File: src/rtl/sub64_seq_pkg.sv
// Shared types and constants for the sequential 64-bit subtractor.
// Holds the FSM state type, the datapath width and the default slice width.
package sub64_seq_pkg;

    localparam int DATA_W      = 64;
    localparam int SLICE_W_DEF = 16;

    typedef enum logic [1:0] {
        IDLE = 2'd0,
        CALC = 2'd1,
        DONE = 2'd2
    } state_t;

endpackage

File: src/rtl/sub64_seq_if.sv
// Operand/result handshake bundle for sub64_seq.
// master: producer/consumer side; slave: the subtractor.
interface sub64_seq_if;
    import sub64_seq_pkg::*;

    logic              in_valid;
    logic              in_ready;
    logic [DATA_W-1:0] a;
    logic [DATA_W-1:0] b;
    logic              bin;
    logic              out_valid;
    logic              out_ready;
    logic [DATA_W-1:0] diff;
    logic              bout;
    logic              zero;
    logic              ovf;

    modport master (
        output in_valid, a, b, bin, out_ready,
        input  in_ready, out_valid, diff, bout, zero, ovf
    );

    modport slave (
        input  in_valid, a, b, bin, out_ready,
        output in_ready, out_valid, diff, bout, zero, ovf
    );

endinterface

File: src/rtl/sub64_seq_sub_slice.sv
// Combinational W-bit subtract slice: diff = a - b - bin.
// Ports: a, b, bin in; diff, bout (borrow-out) out.
module sub_slice #(
    parameter int W = 16
) (
    input  logic [W-1:0] a,
    input  logic [W-1:0] b,
    input  logic         bin,
    output logic [W-1:0] diff,
    output logic         bout
);

    // One extra bit: a negative result wraps and sets the top bit.
    assign {bout, diff} = {1'b0, a} - {1'b0, b} - {{W{1'b0}}, bin};

endmodule

File: src/rtl/sub64_seq.sv
// Sequential 64-bit subtractor, one SLICE_W slice per cycle, LSB first.
// Ports: clk, rst_n (sync, active-low), bus (sub64_seq_if.slave).
module sub64_seq
    import sub64_seq_pkg::*;
#(
    parameter int SLICE_W = SLICE_W_DEF
) (
    input  logic        clk,
    input  logic        rst_n,
    sub64_seq_if.slave  bus
);

    localparam int NSL = DATA_W / SLICE_W;
    localparam int CW  = (NSL > 1) ? $clog2(NSL) : 1;
    localparam int IW  = $clog2(DATA_W);
    localparam int MSB = DATA_W - 1;

    localparam logic [CW-1:0] LAST = CW'(NSL - 1);

    generate
        if ((DATA_W % SLICE_W) != 0) begin : g_bad_w
            $error("SLICE_W must divide DATA_W");
        end
    endgenerate

    state_t state, state_n;

    logic [DATA_W-1:0]  a_q;
    logic [DATA_W-1:0]  b_q;
    logic [DATA_W-1:0]  diff_q;
    logic [DATA_W-1:0]  diff_n;
    logic               bout_q;
    logic               zero_q;
    logic               ovf_q;
    logic               brw_q;
    logic [CW-1:0]      cnt_q;

    logic [IW-1:0]      base;
    logic [SLICE_W-1:0] sa;
    logic [SLICE_W-1:0] sb;
    logic [SLICE_W-1:0] sd;
    logic               sbo;

    logic accept;
    logic step;
    logic last;
    logic fin_zero;
    logic fin_ovf;

    assign accept = (state == IDLE) && bus.in_valid;
    assign step   = (state == CALC);
    assign last   = (cnt_q == LAST);

    // Bit offset of the current slice; always below DATA_W.
    assign base = IW'(int'(cnt_q) * SLICE_W);

    assign sa = SLICE_W'(a_q >> base);
    assign sb = SLICE_W'(b_q >> base);

    sub_slice #(
        .W (SLICE_W)
    ) u_slice (
        .a    (sa),
        .b    (sb),
        .bin  (brw_q),
        .diff (sd),
        .bout (sbo)
    );

    // Result with the current slice merged in; on the last
    // slice this is the final difference used for the flags.
    always_comb begin
        diff_n = diff_q;
        diff_n[base +: SLICE_W] = sd;
    end

    assign fin_zero = (diff_n == '0);
    assign fin_ovf  = (a_q[MSB] != b_q[MSB]) &&
                      (diff_n[MSB] != a_q[MSB]);

    always_ff @(posedge clk) begin
        if (!rst_n) begin
            state <= IDLE;
        end else begin
            state <= state_n;
        end
    end

    always_comb begin
        state_n = state;
        unique case (state)
            IDLE: begin
                if (bus.in_valid) begin
                    state_n = CALC;
                end
            end
            CALC: begin
                if (last) begin
                    state_n = DONE;
                end
            end
            DONE: begin
                if (bus.out_ready) begin
                    state_n = IDLE;
                end
            end
            default: begin
                state_n = IDLE;
            end
        endcase
    end

    always_ff @(posedge clk) begin
        if (!rst_n) begin
            a_q    <= '0;
            b_q    <= '0;
            diff_q <= '0;
            bout_q <= 1'b0;
            zero_q <= 1'b0;
            ovf_q  <= 1'b0;
            brw_q  <= 1'b0;
            cnt_q  <= '0;
        end else if (accept) begin
            a_q   <= bus.a;
            b_q   <= bus.b;
            brw_q <= bus.bin;
            cnt_q <= '0;
        end else if (step) begin
            diff_q <= diff_n;
            brw_q  <= sbo;
            if (last) begin
                cnt_q  <= '0;
                bout_q <= sbo;
                zero_q <= fin_zero;
                ovf_q  <= fin_ovf;
            end else begin
                cnt_q <= cnt_q + 1'b1;
            end
        end
    end

    assign bus.in_ready  = (state == IDLE);
    assign bus.out_valid = (state == DONE);
    assign bus.diff      = diff_q;
    assign bus.bout      = bout_q;
    assign bus.zero      = zero_q;
    assign bus.ovf       = ovf_q;

endmodule
File: src/flat_wrapper.sv
// flat-port wrapper written by rule: the top's interface ports become plain ports
module sub64_seq_flat import sub64_seq_pkg::*;
#(
    parameter int SLICE_W = SLICE_W_DEF
)
  (clk, rst_n, bus_in_valid, bus_a, bus_b, bus_bin, bus_out_ready, bus_in_ready, bus_out_valid, bus_diff, bus_bout, bus_zero, bus_ovf);
  sub64_seq_if bus_i ();
  input  logic clk;
  input  logic rst_n;
  input wire logic [$bits(bus_i.in_valid)-1:0] bus_in_valid;
  input wire logic [$bits(bus_i.a)-1:0] bus_a;
  input wire logic [$bits(bus_i.b)-1:0] bus_b;
  input wire logic [$bits(bus_i.bin)-1:0] bus_bin;
  input wire logic [$bits(bus_i.out_ready)-1:0] bus_out_ready;
  output wire logic [$bits(bus_i.in_ready)-1:0] bus_in_ready;
  output wire logic [$bits(bus_i.out_valid)-1:0] bus_out_valid;
  output wire logic [$bits(bus_i.diff)-1:0] bus_diff;
  output wire logic [$bits(bus_i.bout)-1:0] bus_bout;
  output wire logic [$bits(bus_i.zero)-1:0] bus_zero;
  output wire logic [$bits(bus_i.ovf)-1:0] bus_ovf;
  assign bus_i.in_valid = bus_in_valid;
  assign bus_i.a = bus_a;
  assign bus_i.b = bus_b;
  assign bus_i.bin = bus_bin;
  assign bus_i.out_ready = bus_out_ready;
  assign bus_in_ready = bus_i.in_ready;
  assign bus_out_valid = bus_i.out_valid;
  assign bus_diff = bus_i.diff;
  assign bus_bout = bus_i.bout;
  assign bus_zero = bus_i.zero;
  assign bus_ovf = bus_i.ovf;
  sub64_seq #(.SLICE_W(SLICE_W)) u_core (.clk(clk), .rst_n(rst_n), .bus(bus_i));
endmodule
File: config.mk
export PLATFORM = ihp-sg13g2
export DESIGN_NAME = sub64_seq_flat
export DESIGN_NICKNAME = d
export VERILOG_FILES = /design/src/rtl/sub64_seq_pkg.sv /design/src/rtl/sub64_seq_if.sv /design/src/rtl/sub64_seq_sub_slice.sv /design/src/rtl/sub64_seq.sv /design/src/flat_wrapper.sv
export SDC_FILE = /design/constraint.sdc
export NUM_CORES = 1
export LEC_CHECK = 0
export ABC_CLOCK_PERIOD_IN_PS = 5000
export BUFFER_PORTS_ARGS = -buffer_cell sg13g2_buf_2
export CAP_MARGIN = 40
export CORE_MARGIN = 35
export CORE_UTILIZATION = 62
export DETAILED_ROUTE_END_ITERATION = 16
export PLACE_DENSITY = 0.91
export REMOVE_ABC_BUFFERS = 1
export SLEW_MARGIN = 30
export SYNTH_ARGS = -nofsm -noshare
export SYNTH_HDL_FRONTEND = slang
export SYNTH_SLANG_ARGS = --single-unit
File: constraint.sdc
create_clock -name clk -period 5 [get_ports clk]
set_clock_uncertainty 0.2 [all_clocks]
set_input_delay 0 -clock clk [delete_from_list [all_inputs] [get_ports clk]]
set_output_delay 0 -clock clk [all_outputs]
set_load 0.05 [all_outputs]
==> results.yml, run 1 <==
floorplanning:
  num_rows: 47
  initial_core_util: 0.638
  taps: 0
  die_y_microns: 252
  io_pins: 202
  core-area_sq_mm: 0.0323
  die_w_microns: 252
  dieArea_sq_mm: 0.0637
clocking:
  clk_pin_slew_ns: 0.04
  clk_latency_ns: 0.39
  cts_root_buffer: "buf_8"
  cts.sinks: 200
  cts_max_level: 5
  cts_made_buffers: 49
  cts_max_path_buffers: 3
  cts_tree: "built"
finish:
  fin_util: 0.936
  seqCellArea_sq_mm: 0.00980
  multi_input_area_sq_mm: 0.00978
  antennaDiodeCount: 0
  drive_gt1_frac: 0.123
  final_nets: 2201
  syn_to_final_growth_pct: 46.7
  num-fill-cells: 546
setup_path:
  critPathKind: "reg -> reg"
  required_ns: 5.06
  critPathCaptureType: "register"
  arrival_ns: 4.60
  startpoint_type: "register"
  path_max_fanout: 8
route:
  firstDrtPassIters: 7
  route.metal3.wl_mm: 33.7
  wl_per_cell_microns: 44.5
  drt_iter0_drc: 2686
  via_per_inst: 7.78
  drc: 0
  ant_nets: 0
  drt-total-wl_mm: 92.3
  metal4_length_mm: 22.2
  vias: 16139
  wl_metal2_mm: 35.1
placed_design:
  dp_hpwl_mm: 41.6
  io_buffers: 201
  gp_congestion: 0.547
  pre_cts_ws_ns: 1.44
logic_synthesis:
  ys_seq_elements: 200
  yosys.area_share.simple: 0.254
  ys_types: 34
  synth_xor_area_frac: 0.0253
  seq_area_frac_synth: 0.475
  synth_comb_area_leader: "simple AND/OR/NAND/NOR gates"
  ys.warnings.count: 1
  syn_area_per_cell_sq_um: 15.8
  synth-compound-area-share: 0.128
  syn_area_sq_mm: 0.0206
  syn_inst: 1307
  synthMuxAreaShare: 0.0662
hold_path:
  min_path_type: "in -> reg"
global_route:
  grt_max_degree: 17
  grt-ovfl-total: 0
  grt_pass1_vias: 14086
  grt.total_usage: 0.162
  grt_antenna_before_repair: 0
  grt_pass1_wl_mm: 117
timing:
  rsz0062_at_grt: "no"
  worst_pin_slew_ns: 0.670
  slew_violations: 0
  hold_viol_final: 0
  hold_ws_ns: 0.0186
  relSlewSlack: 0.733
  fin_tns_setup_ns: 0
  fin_ws_ns: 0.454
  period_share: 0.909
  max_freq_mhz: 220
  drv_fanout: 1
  fin_crit_ns: 4.55
  setup-violations-final: 0
power:
  finalPower_uw: 4850
  seq_power_share: 0.479
  p_clk_frac: 0.320
  p_comb_frac: 0.201
  power_density_mw_per_mm2: 160
  swShare: 0.258
  ir_drop_v: 0.00409
  p_leak_uw: 0.491
  switchingPower_uw: 1250
  internal_power_uw: 3600
status:
  violations: "max-fanout violations"
  status: "finished with violations"
run:
  cap_violations: 0
==> cell usage in the layout (no fill, tap or decap) <==
| cell | instances |
|---|---|
| or2_1 | 8 |
| mux4_1 | 32 |
| buf_8 | 33 |
| nand2_1 | 213 |
| mux2_1 | 8 |
| xor2_1 | 12 |
| nand4_1 | 4 |
| nor4_1 | 10 |
| xnor2_1 | 24 |
| buf_1 | 124 |
| a21o_1 | 10 |
| inv_1 | 21 |
| or3_1 | 9 |
| nand3_1 | 152 |
| nand3b_1 | 1 |
| and3_1 | 5 |
| dlygate4sd3_1 | 298 |
| a221oi_1 | 8 |
| nand2_2 | 2 |
| and4_1 | 1 |
| buf_16 | 16 |
| dfrbpq_1 | 200 |
| o21ai_1 | 45 |
| a22oi_1 | 9 |
| and2_1 | 19 |
| nor3_1 | 30 |
| a21oi_1 | 209 |
| or4_1 | 7 |
| nor2_1 | 103 |
| buf_2 | 202 |
| nand2b_1 | 28 |
| tiehi | 200 |
| nor4_2 | 3 |
| nor2b_1 | 28 |
==> stage by stage <==
| stage | instance area (sq um) | std cells |
|---|---|---|
| 3_3_place_gp | 23800 | 1719 |
| 3_5_place_dp | 23800 | 1719 |
| 4_1_cts | 30200 | 2072 |
| 5_1_grt | 30200 | 2074 |
| 6_report | 30200 | 2074 |
| 2_1_floorplan | 21100 | 1393 |
==> cell usage after synthesis <==
cell / instances / area (sq um)
buf_8: 3 / 70.8
buf_2: 5 / 45.4
nor3_1: 30 / 272
nor2b_1: 28 / 254
nand4_1: 4 / 43.5
a22oi_1: 9 / 97.6
a21oi_1: 209 / 1900
or4_1: 7 / 102
nand2_2: 2 / 21.8
nor4_2: 3 / 65.3
nand3_1: 152 / 1380
or3_1: 9 / 114
and2_1: 19 / 172
mux2_1: 8 / 145
a221oi_1: 8 / 116
inv_1: 13 / 70.8
buf_1: 101 / 733
and4_1: 1 / 14.5
a21o_1: 10 / 127
tiehi: 1 / 7.26
buf_4: 2 / 29.0
nand3b_1: 1 / 12.7
or2_1: 8 / 72.6
nor4_1: 10 / 109
nor2_1: 103 / 748
buf_16: 2 / 90.7
o21ai_1: 45 / 408
xnor2_1: 24 / 348
nand2_1: 213 / 1550
nand2b_1: 28 / 254
xor2_1: 12 / 174
mux4_1: 32 / 1220
and3_1: 5 / 63.5
dfrbpq_1: 200 / 9800
==> layout make-up <==
type                            instances  share of cell area
Sequential cell                       200               0.324
Timing Repair Buffer                  624               0.251
Tie cell                              200              0.0480
Clock inverter                          8             0.00144
Multi-Input combinational cell        980               0.323
Inverter                               13             0.00234
Clock buffer                           49              0.0497
==> flip-flops by register name, summed over array words and instances (netlist names) <==
| register | count |
|---|---|
| u_core.cnt_q | 2 |
| u_core.bus.zero | 1 |
| u_core.brw_q | 1 |
| u_core.bus.ovf | 1 |
| u_core.bus.diff | 64 |
| u_core.bus.bout | 1 |
| u_core.a_q | 64 |
| u_core.state | 2 |
| u_core.b_q | 64 |
==> worst max-delay path, stage by stage (launching register included) <==
cell	delay, ns
dfrbpq_1	0.28
buf_2	0.21
buf_1	0.42
buf_1	0.53
mux4_1	0.44
xnor2_1	0.36
o21ai_1	0.14
a221oi_1	0.22
nand2_1	0.13
a21oi_1	0.27
nor2_1	0.17
xor2_1	0.26
a21o_1	0.19
nand4_1	0.22
or4_1	0.29
o21ai_1	0.08
==> power by group through the flow <==
stage	registers [uW]	logic (uW)	clock network, uW
floorplan	2360	430	0
detailed placement	2330	657	0
global placement	2320	636	0
finish	2320	975	1550
CTS	2310	801	1450
global route	2320	992	1590
==> layer usage <==
metal,GRT usage,share of wire
Metal2,0.399,0.38
Metal3,0.220,0.37
Metal4,0.0520,0.24
Metal5,0.000586,0.014
==> worst paths after layout <==
| check | slack, ns | cells past startpoint | endpoint | from |
|---|---|---|---|---|
| hold reg to reg | 0.10 | 2 | u_core.bus.diff[52] | u_core.bus.diff[52] |
| setup reg to reg | 0.45 | 15 | u_core.bus.zero | u_core.cnt_q[0] |
| hold / removal | 0.02 | 4 | u_core.a_q[40] | bus_a[40] |
| setup / recovery | 0.45 | 15 | u_core.bus.zero | u_core.cnt_q[0] |
==> timing repair <==
action,in CTS,in global routing
hold endpoints to repair,142,3
setup endpoints to repair,0,0
setup buffers,0,0
hold buffers,296,2
resized for setup,0,0
==> logic make-up (layout without fill, tap and decap cells) <==
| group | after synthesis | in the layout |
|---|---|---|
| simple gates | 623 | 623 |
| compound gates | 281 | 281 |
| flops | 200 | 200 |
| buf+inv | 126 | 694 |
| mux | 40 | 40 |
| xor+xnor | 36 | 36 |
| other cells | 1 | 200 |
Note: power is estimated with default switching activity, not from simulation.
==> run 2, diff against run 1 <==
--- a/config.mk
+++ b/config.mk
@@ -5,13 +5,13 @@
 export SDC_FILE = /design/constraint.sdc
 export NUM_CORES = 1
 export LEC_CHECK = 0
-export ABC_CLOCK_PERIOD_IN_PS = 5000
+export ABC_CLOCK_PERIOD_IN_PS = 3700
 export BUFFER_PORTS_ARGS = -buffer_cell sg13g2_buf_2
 export CAP_MARGIN = 40
 export CORE_MARGIN = 35
-export CORE_UTILIZATION = 62
+export CORE_UTILIZATION = 52
 export DETAILED_ROUTE_END_ITERATION = 16
-export PLACE_DENSITY = 0.91
+export PLACE_DENSITY = 0.82
 export REMOVE_ABC_BUFFERS = 1
 export SLEW_MARGIN = 30
 export SYNTH_ARGS = -nofsm -noshare
==> constraint.sdc (replaced) <==
create_clock -name clk -period 3.7 [get_ports clk]
set_clock_uncertainty 0.2 [all_clocks]
set_input_delay 0 -clock clk [delete_from_list [all_inputs] [get_ports clk]]
set_output_delay 0 -clock clk [all_outputs]
set_load 0.05 [all_outputs]
==> run 2 against run 1 <==
Net effect:
- the flow still finishes with violations (max-fanout violations)
- critical path depth fell by 1
- clock-buffer cell count stayed put
- register-to-register slack worse by 0.23 ns
- setup slack got worse by 0.23 ns
- final area fell by 0.68%
- largest cell class unchanged
- power is 29% higher
- flip-flop and latch count stayed put
==> results.yml, run 2 (same netlist as run 1, synthesis figures left out) <==
placed_design:
  dp_hpwl_mm: 41.6
  dp_cells: 1725
  pre_cts_ws_ns: 0.220
  io_buffers: 201
  gp_congestion: 0.531
power:
  p_clk_frac: 0.319
  p_comb_frac: 0.182
  swShare: 0.224
  switchingPower_uw: 1410
  seq_power_share: 0.499
  internal_power_uw: 4860
  ir_drop_v: 0.00556
  power_density_mw_per_mm2: 209
  p_leak_uw: 0.794
global_route:
  grt.total_usage: 0.119
  grt-ovfl-total: 0
  grt_pass1_vias: 12599
  grt_max_degree: 17
  grt_pass1_wl_mm: 98.3
  grt_antenna_before_repair: 0
setup_path:
  required_ns: 3.75
  cp_slowest_cell: "dfrbpq_1"
  startpoint_type: "register"
  critPathLaunch: "u_core.cnt_q[1]"
  path_max_fanout: 8
  worstReg2RegStart: "u_core.cnt_q[1]"
  critPathMaxStageDelay_ns: 0.33
  critPathKind: "reg -> reg"
  critPathCaptureType: "register"
  crit_chain: "buf_2 > buf_1 > mux4_1 > xor2_1 > xnor2_1 > nand2_2 > a221oi_1 > o21ai_1 > xnor2_1 > a21oi_1 > nor4_2 > nand4_1 > or4_1 > o21ai_1"
  arrival_ns: 3.53
hold_path:
  min_path_type: "in -> reg"
  min-delay-start: "bus_in_valid"
finish:
  final_nets: 2191
  drive_gt1_frac: 0.126
  num-fill-cells: 1404
  most-common-layout-cells: "282 x dlygate4sd3_1, 213 x nand2_1, 209 x a21oi_1"
  fin_cells: 2064
  final_common_cell: "dlygate4sd3_1"
  syn_to_final_growth_pct: 45.7
  antennaDiodeCount: 0
clocking:
  cts.sinks: 200
  cts_max_path_buffers: 3
  cts_root_buffer: "buf_8"
  clk_pin_slew_ns: 0.03
  clk_latency_ns: 0.38
  cts_max_level: 5
  cts_made_buffers: 49
  cts_tree: "built"
timing:
  relSlewSlack: 0.742
  fin_crit_ns: 3.48
  setup-violations-final: 0
  max_freq_mhz: 287
  fin_ws_ns: 0.222
  hold_viol_final: 0
  slew_violations: 0
  period_share: 0.940
  worst_pin_slew_ns: 0.646
  fin_tns_setup_ns: 0
  rsz0062_at_grt: "no"
  drv_fanout: 1
run:
  cap_violations: 0
floorplanning:
  io_pins: 202
  die_y_microns: 269
  core-area_sq_mm: 0.0383
  taps: 0
  initial_core_util: 0.538
  dieArea_sq_mm: 0.0724
  die_w_microns: 269
  num_rows: 51
route:
  drt_iter0_drc: 1436
  drc: 0
  vias: 13064
  via_per_inst: 6.33
  firstDrtPassIters: 5
  ant_nets: 0
  drt-total-wl_mm: 67.1
  wl_per_cell_microns: 32.5
status:
  status: "finished with violations"
  violations: "max-fanout violations"
## run 2: per-layer routing
metal / GRT usage / wire, microns / up-vias
Metal1: - / - / 6027
Metal3: 0.158 / 25400 / 853
Metal5: 0 / 63 / -
Metal4: 0.0288 / 8040 / 16
Metal2: 0.308 / 33600 / 6168
## run 2: area by class of cell
cell class / count / area (sq um) / area share
flip-flops and latches: 200 / 9800 / 0.326
multi-input cells: 980 / 9780 / 0.326
repair buffers: 614 / 7390 / 0.246
clock buffers: 49 / 1500 / 0.0501
tie cells: 200 / 1450 / 0.0483
inverters: 13 / 70.8 / 0.00236
clock inverters: 8 / 43.5 / 0.00145
## run 2: final timing paths
check / endpoint / slack, ns / cells after the start
max: u_core.bus.zero / 0.22 / 14
min: u_core.b_q[60] / 0.05 / 5
max reg2reg: u_core.bus.zero / 0.22 / 14
min reg2reg: u_core.a_q[53] / 0.10 / 2
## run 2: timing repair
item | in CTS | in global routing
setup buffers | 0 | 0
endpoints found under the hold margin | 157 | 0
resized for setup | 0 | 4
hold buffers | 282 | 0
endpoints found under the setup margin | 0 | 2
## run 2: worst max-delay path: cells and delay by family (launching register included)
| kind | cells | cell delay [ns] |
|---|---|---|
| compound gates | 4 | 0.62 |
| xor+xnor | 3 | 0.81 |
| simple gates | 4 | 0.62 |
| flops | 1 | 0.33 |
| mux | 1 | 0.28 |
| buf+inv | 2 | 0.50 |
## run 2: stage by stage
step                power (uW)  instance area, sq um  hold WS, ns   util
detailed placement        4040                 23900      -0.0202  0.623
finish                    6260                 30000       0.0495  0.784
global placement          4010                 23900      -0.0232  0.623
global route              6440                 30000       0.0302  0.784
CTS                       6170                 30000     0.000258  0.784
floorplan                 3760                 21100       -0.113      -
## run 2: power by group through the flow
stage | Clock [uW] | Combinational (uW) | Sequential [uW]
2_1_floorplan | 0 | 580 | 3180
3_3_place_gp | 0 | 872 | 3140
3_5_place_dp | 0 | 897 | 3140
4_1_cts | 1970 | 1080 | 3120
5_1_grt | 2080 | 1220 | 3130
6_report | 2000 | 1140 | 3130
==> run 3, diff against run 2 <==
--- a/config.mk
+++ b/config.mk
@@ -8,10 +8,12 @@
 export ABC_CLOCK_PERIOD_IN_PS = 3700
 export BUFFER_PORTS_ARGS = -buffer_cell sg13g2_buf_2
 export CAP_MARGIN = 40
+export CELL_PAD_IN_SITES_DETAIL_PLACEMENT = 0
+export CELL_PAD_IN_SITES_GLOBAL_PLACEMENT = 1
 export CORE_MARGIN = 35
-export CORE_UTILIZATION = 52
+export CORE_UTILIZATION = 41
 export DETAILED_ROUTE_END_ITERATION = 16
-export PLACE_DENSITY = 0.82
+export PLACE_DENSITY = 0.81
 export REMOVE_ABC_BUFFERS = 1
 export SLEW_MARGIN = 30
 export SYNTH_ARGS = -nofsm -noshare
==> run 3 against run 2 <==
Net effect:
- the flow still finishes with violations (max-fanout violations)
- utilization is 16 points lower
- maximum frequency is 5.1% higher
- final area grew 1.5%
- hold slack worse by 0.021 ns
- power down 0.49%
- cell count grew 1.4%
- critical path depth unchanged
- clock-buffer cell count stayed put
- critical endpoint unchanged
- largest cell class unchanged
==> results.yml, run 3 (same netlist as run 1, synthesis figures left out) <==
placed_design:
  pre_cts_ws_ns: 0.391
  io_buffers: 201
  gp_congestion: 0.539
  placed_area_sq_mm: 0.0239
  dp_hpwl_mm: 42.6
timing:
  period_share: 0.894
  max_freq_mhz: 302
  hold_ws_ns: 0.0282
  fin_tns_setup_ns: 0
  slew_violations: 0
  relSlewSlack: 0.760
  rsz0062_at_grt: "no"
  worst_pin_slew_ns: 0.603
  hold_viol_final: 0
  fin_crit_ns: 3.31
  fin_ws_ns: 0.392
  setup-violations-final: 0
  drv_fanout: 1
route:
  wl_per_cell_microns: 29.2
  drt_iter0_drc: 806
  via_per_inst: 5.76
  drt-total-wl_mm: 61.1
  ant_nets: 0
  firstDrtPassIters: 5
  vias: 12047
  drc: 0
global_route:
  grt.total_usage: 0.0906
  grt_max_degree: 17
  grt_pass1_wl_mm: 89.9
  grt_pass1_vias: 12174
  grt_antenna_before_repair: 0
  grt-ovfl-total: 0
hold_path:
  min_to: "u_core.b_q[26]"
  min-delay-start: "bus_in_valid"
  min_path_type: "in -> reg"
  hold_depth: 5
finish:
  final_nets: 2219
  final_common_cell: "dlygate4sd3_1"
  drive_gt1_frac: 0.125
  syn_to_final_growth_pct: 47.8
  most-common-layout-cells: "308 x dlygate4sd3_1, 213 x nand2_1, 209 x a21oi_1"
  antennaDiodeCount: 0
  stdcell_area_sq_mm: 0.0305
floorplanning:
  num_rows: 58
  core-area_sq_mm: 0.0491
  die_w_microns: 294
  die_y_microns: 294
  dieArea_sq_mm: 0.0866
  taps: 0
  initial_core_util: 0.420
  io_pins: 202
run:
  cap_violations: 0
setup_path:
  critPathCaptureType: "register"
  r2r-end: "u_core.bus.zero"
  critPathKind: "reg -> reg"
  startpoint_type: "register"
  reg2regPathDepth: 14
  worstReg2RegStart: "u_core.cnt_q[0]"
  path_max_fanout: 8
  arrival_ns: 3.36
  required_ns: 3.75
  rrSetupSlack_ns: 0.39
clocking:
  clk_latency_ns: 0.38
  cts_max_path_buffers: 3
  cts_max_level: 5
  cts_made_buffers: 49
  clk_pin_slew_ns: 0.03
  cts_root_buffer: "buf_8"
  cts.sinks: 200
  cts_tree: "built"
power:
  finalPower_uw: 6230
  power_density_mw_per_mm2: 205
  p_leak_uw: 1.40
  ir_drop_v: 0.00341
status:
  status: "finished with violations"
  violations: "max-fanout violations"
[run 3: area by class of cell]
cell class,count,area [sq um]
Clock buffer,49,1500
Clock inverter,8,43.5
Fill cell,2484,18700
Inverter,13,70.8
Multi-Input combinational cell,980,9780
Sequential cell,200,9800
Tie cell,200,1450
Timing Repair Buffer,642,7830
[run 3: critical path: stages (launching register included)]
cell      delay [ns]
dfrbpq_1        0.22
buf_4           0.19
buf_2           0.23
mux4_1          0.33
nor2b_1         0.26
xnor2_1         0.29
nand2_2         0.08
a221oi_1        0.23
or3_1           0.20
nand2_2         0.06
xnor2_1         0.25
nor4_2          0.19
nand4_1         0.15
or4_1           0.23
o21ai_1         0.08
[run 3: worst max-delay path by stage]
stage                          startpoint               to  slack [ns]  cells past startpoint
after global routing      u_core.cnt_q[0]  u_core.bus.zero        0.09                     13
after global placement    u_core.cnt_q[0]  u_core.bus.zero        0.50                     13
after floorplan           u_core.state[0]     u_core.brw_q       -3.10                      5
after CTS                 u_core.cnt_q[0]  u_core.bus.zero        0.39                     13
after detailed placement  u_core.cnt_q[0]  u_core.bus.zero        0.39                     13
final                     u_core.cnt_q[0]  u_core.bus.zero        0.39                     14
[run 3: timing repair]
item | 4_1_cts | 5_1_grt
gates resized for setup | 0 | 0
endpoints found under the hold margin | 157 | 0
hold buffers | 308 | 0
endpoints found under the setup margin | 0 | 0
setup buffers | 0 | 0
[run 3: metrics by stage]
step / utilization / std cells
2_1_floorplan: - / 1393
3_3_place_gp: 0.486 / 1727
3_5_place_dp: 0.486 / 1727
4_1_cts: 0.620 / 2092
5_1_grt: 0.620 / 2092
6_report: 0.620 / 2092
[run 3: per-layer routing]
| layer | global-route usage | wire (microns) | vias to the layer above | part of all wire |
|---|---|---|---|---|
| Metal5 | 0 | 21 | - | 0.00034 |
| Metal4 | 0.00967 | 3510 | 4 | 0.058 |
| Metal3 | 0.133 | 25300 | 413 | 0.41 |
| Metal2 | 0.230 | 32200 | 5547 | 0.53 |
| Metal1 | - | - | 6083 | - |
[run 3: power breakdown]
| part | internal [uW] | switching, uW | total (uW) |
|---|---|---|---|
| Sequential | 3060 | 55.4 | 3120 |
| Combinational | 517 | 613 | 1130 |
| Clock | 1290 | 691 | 1980 |
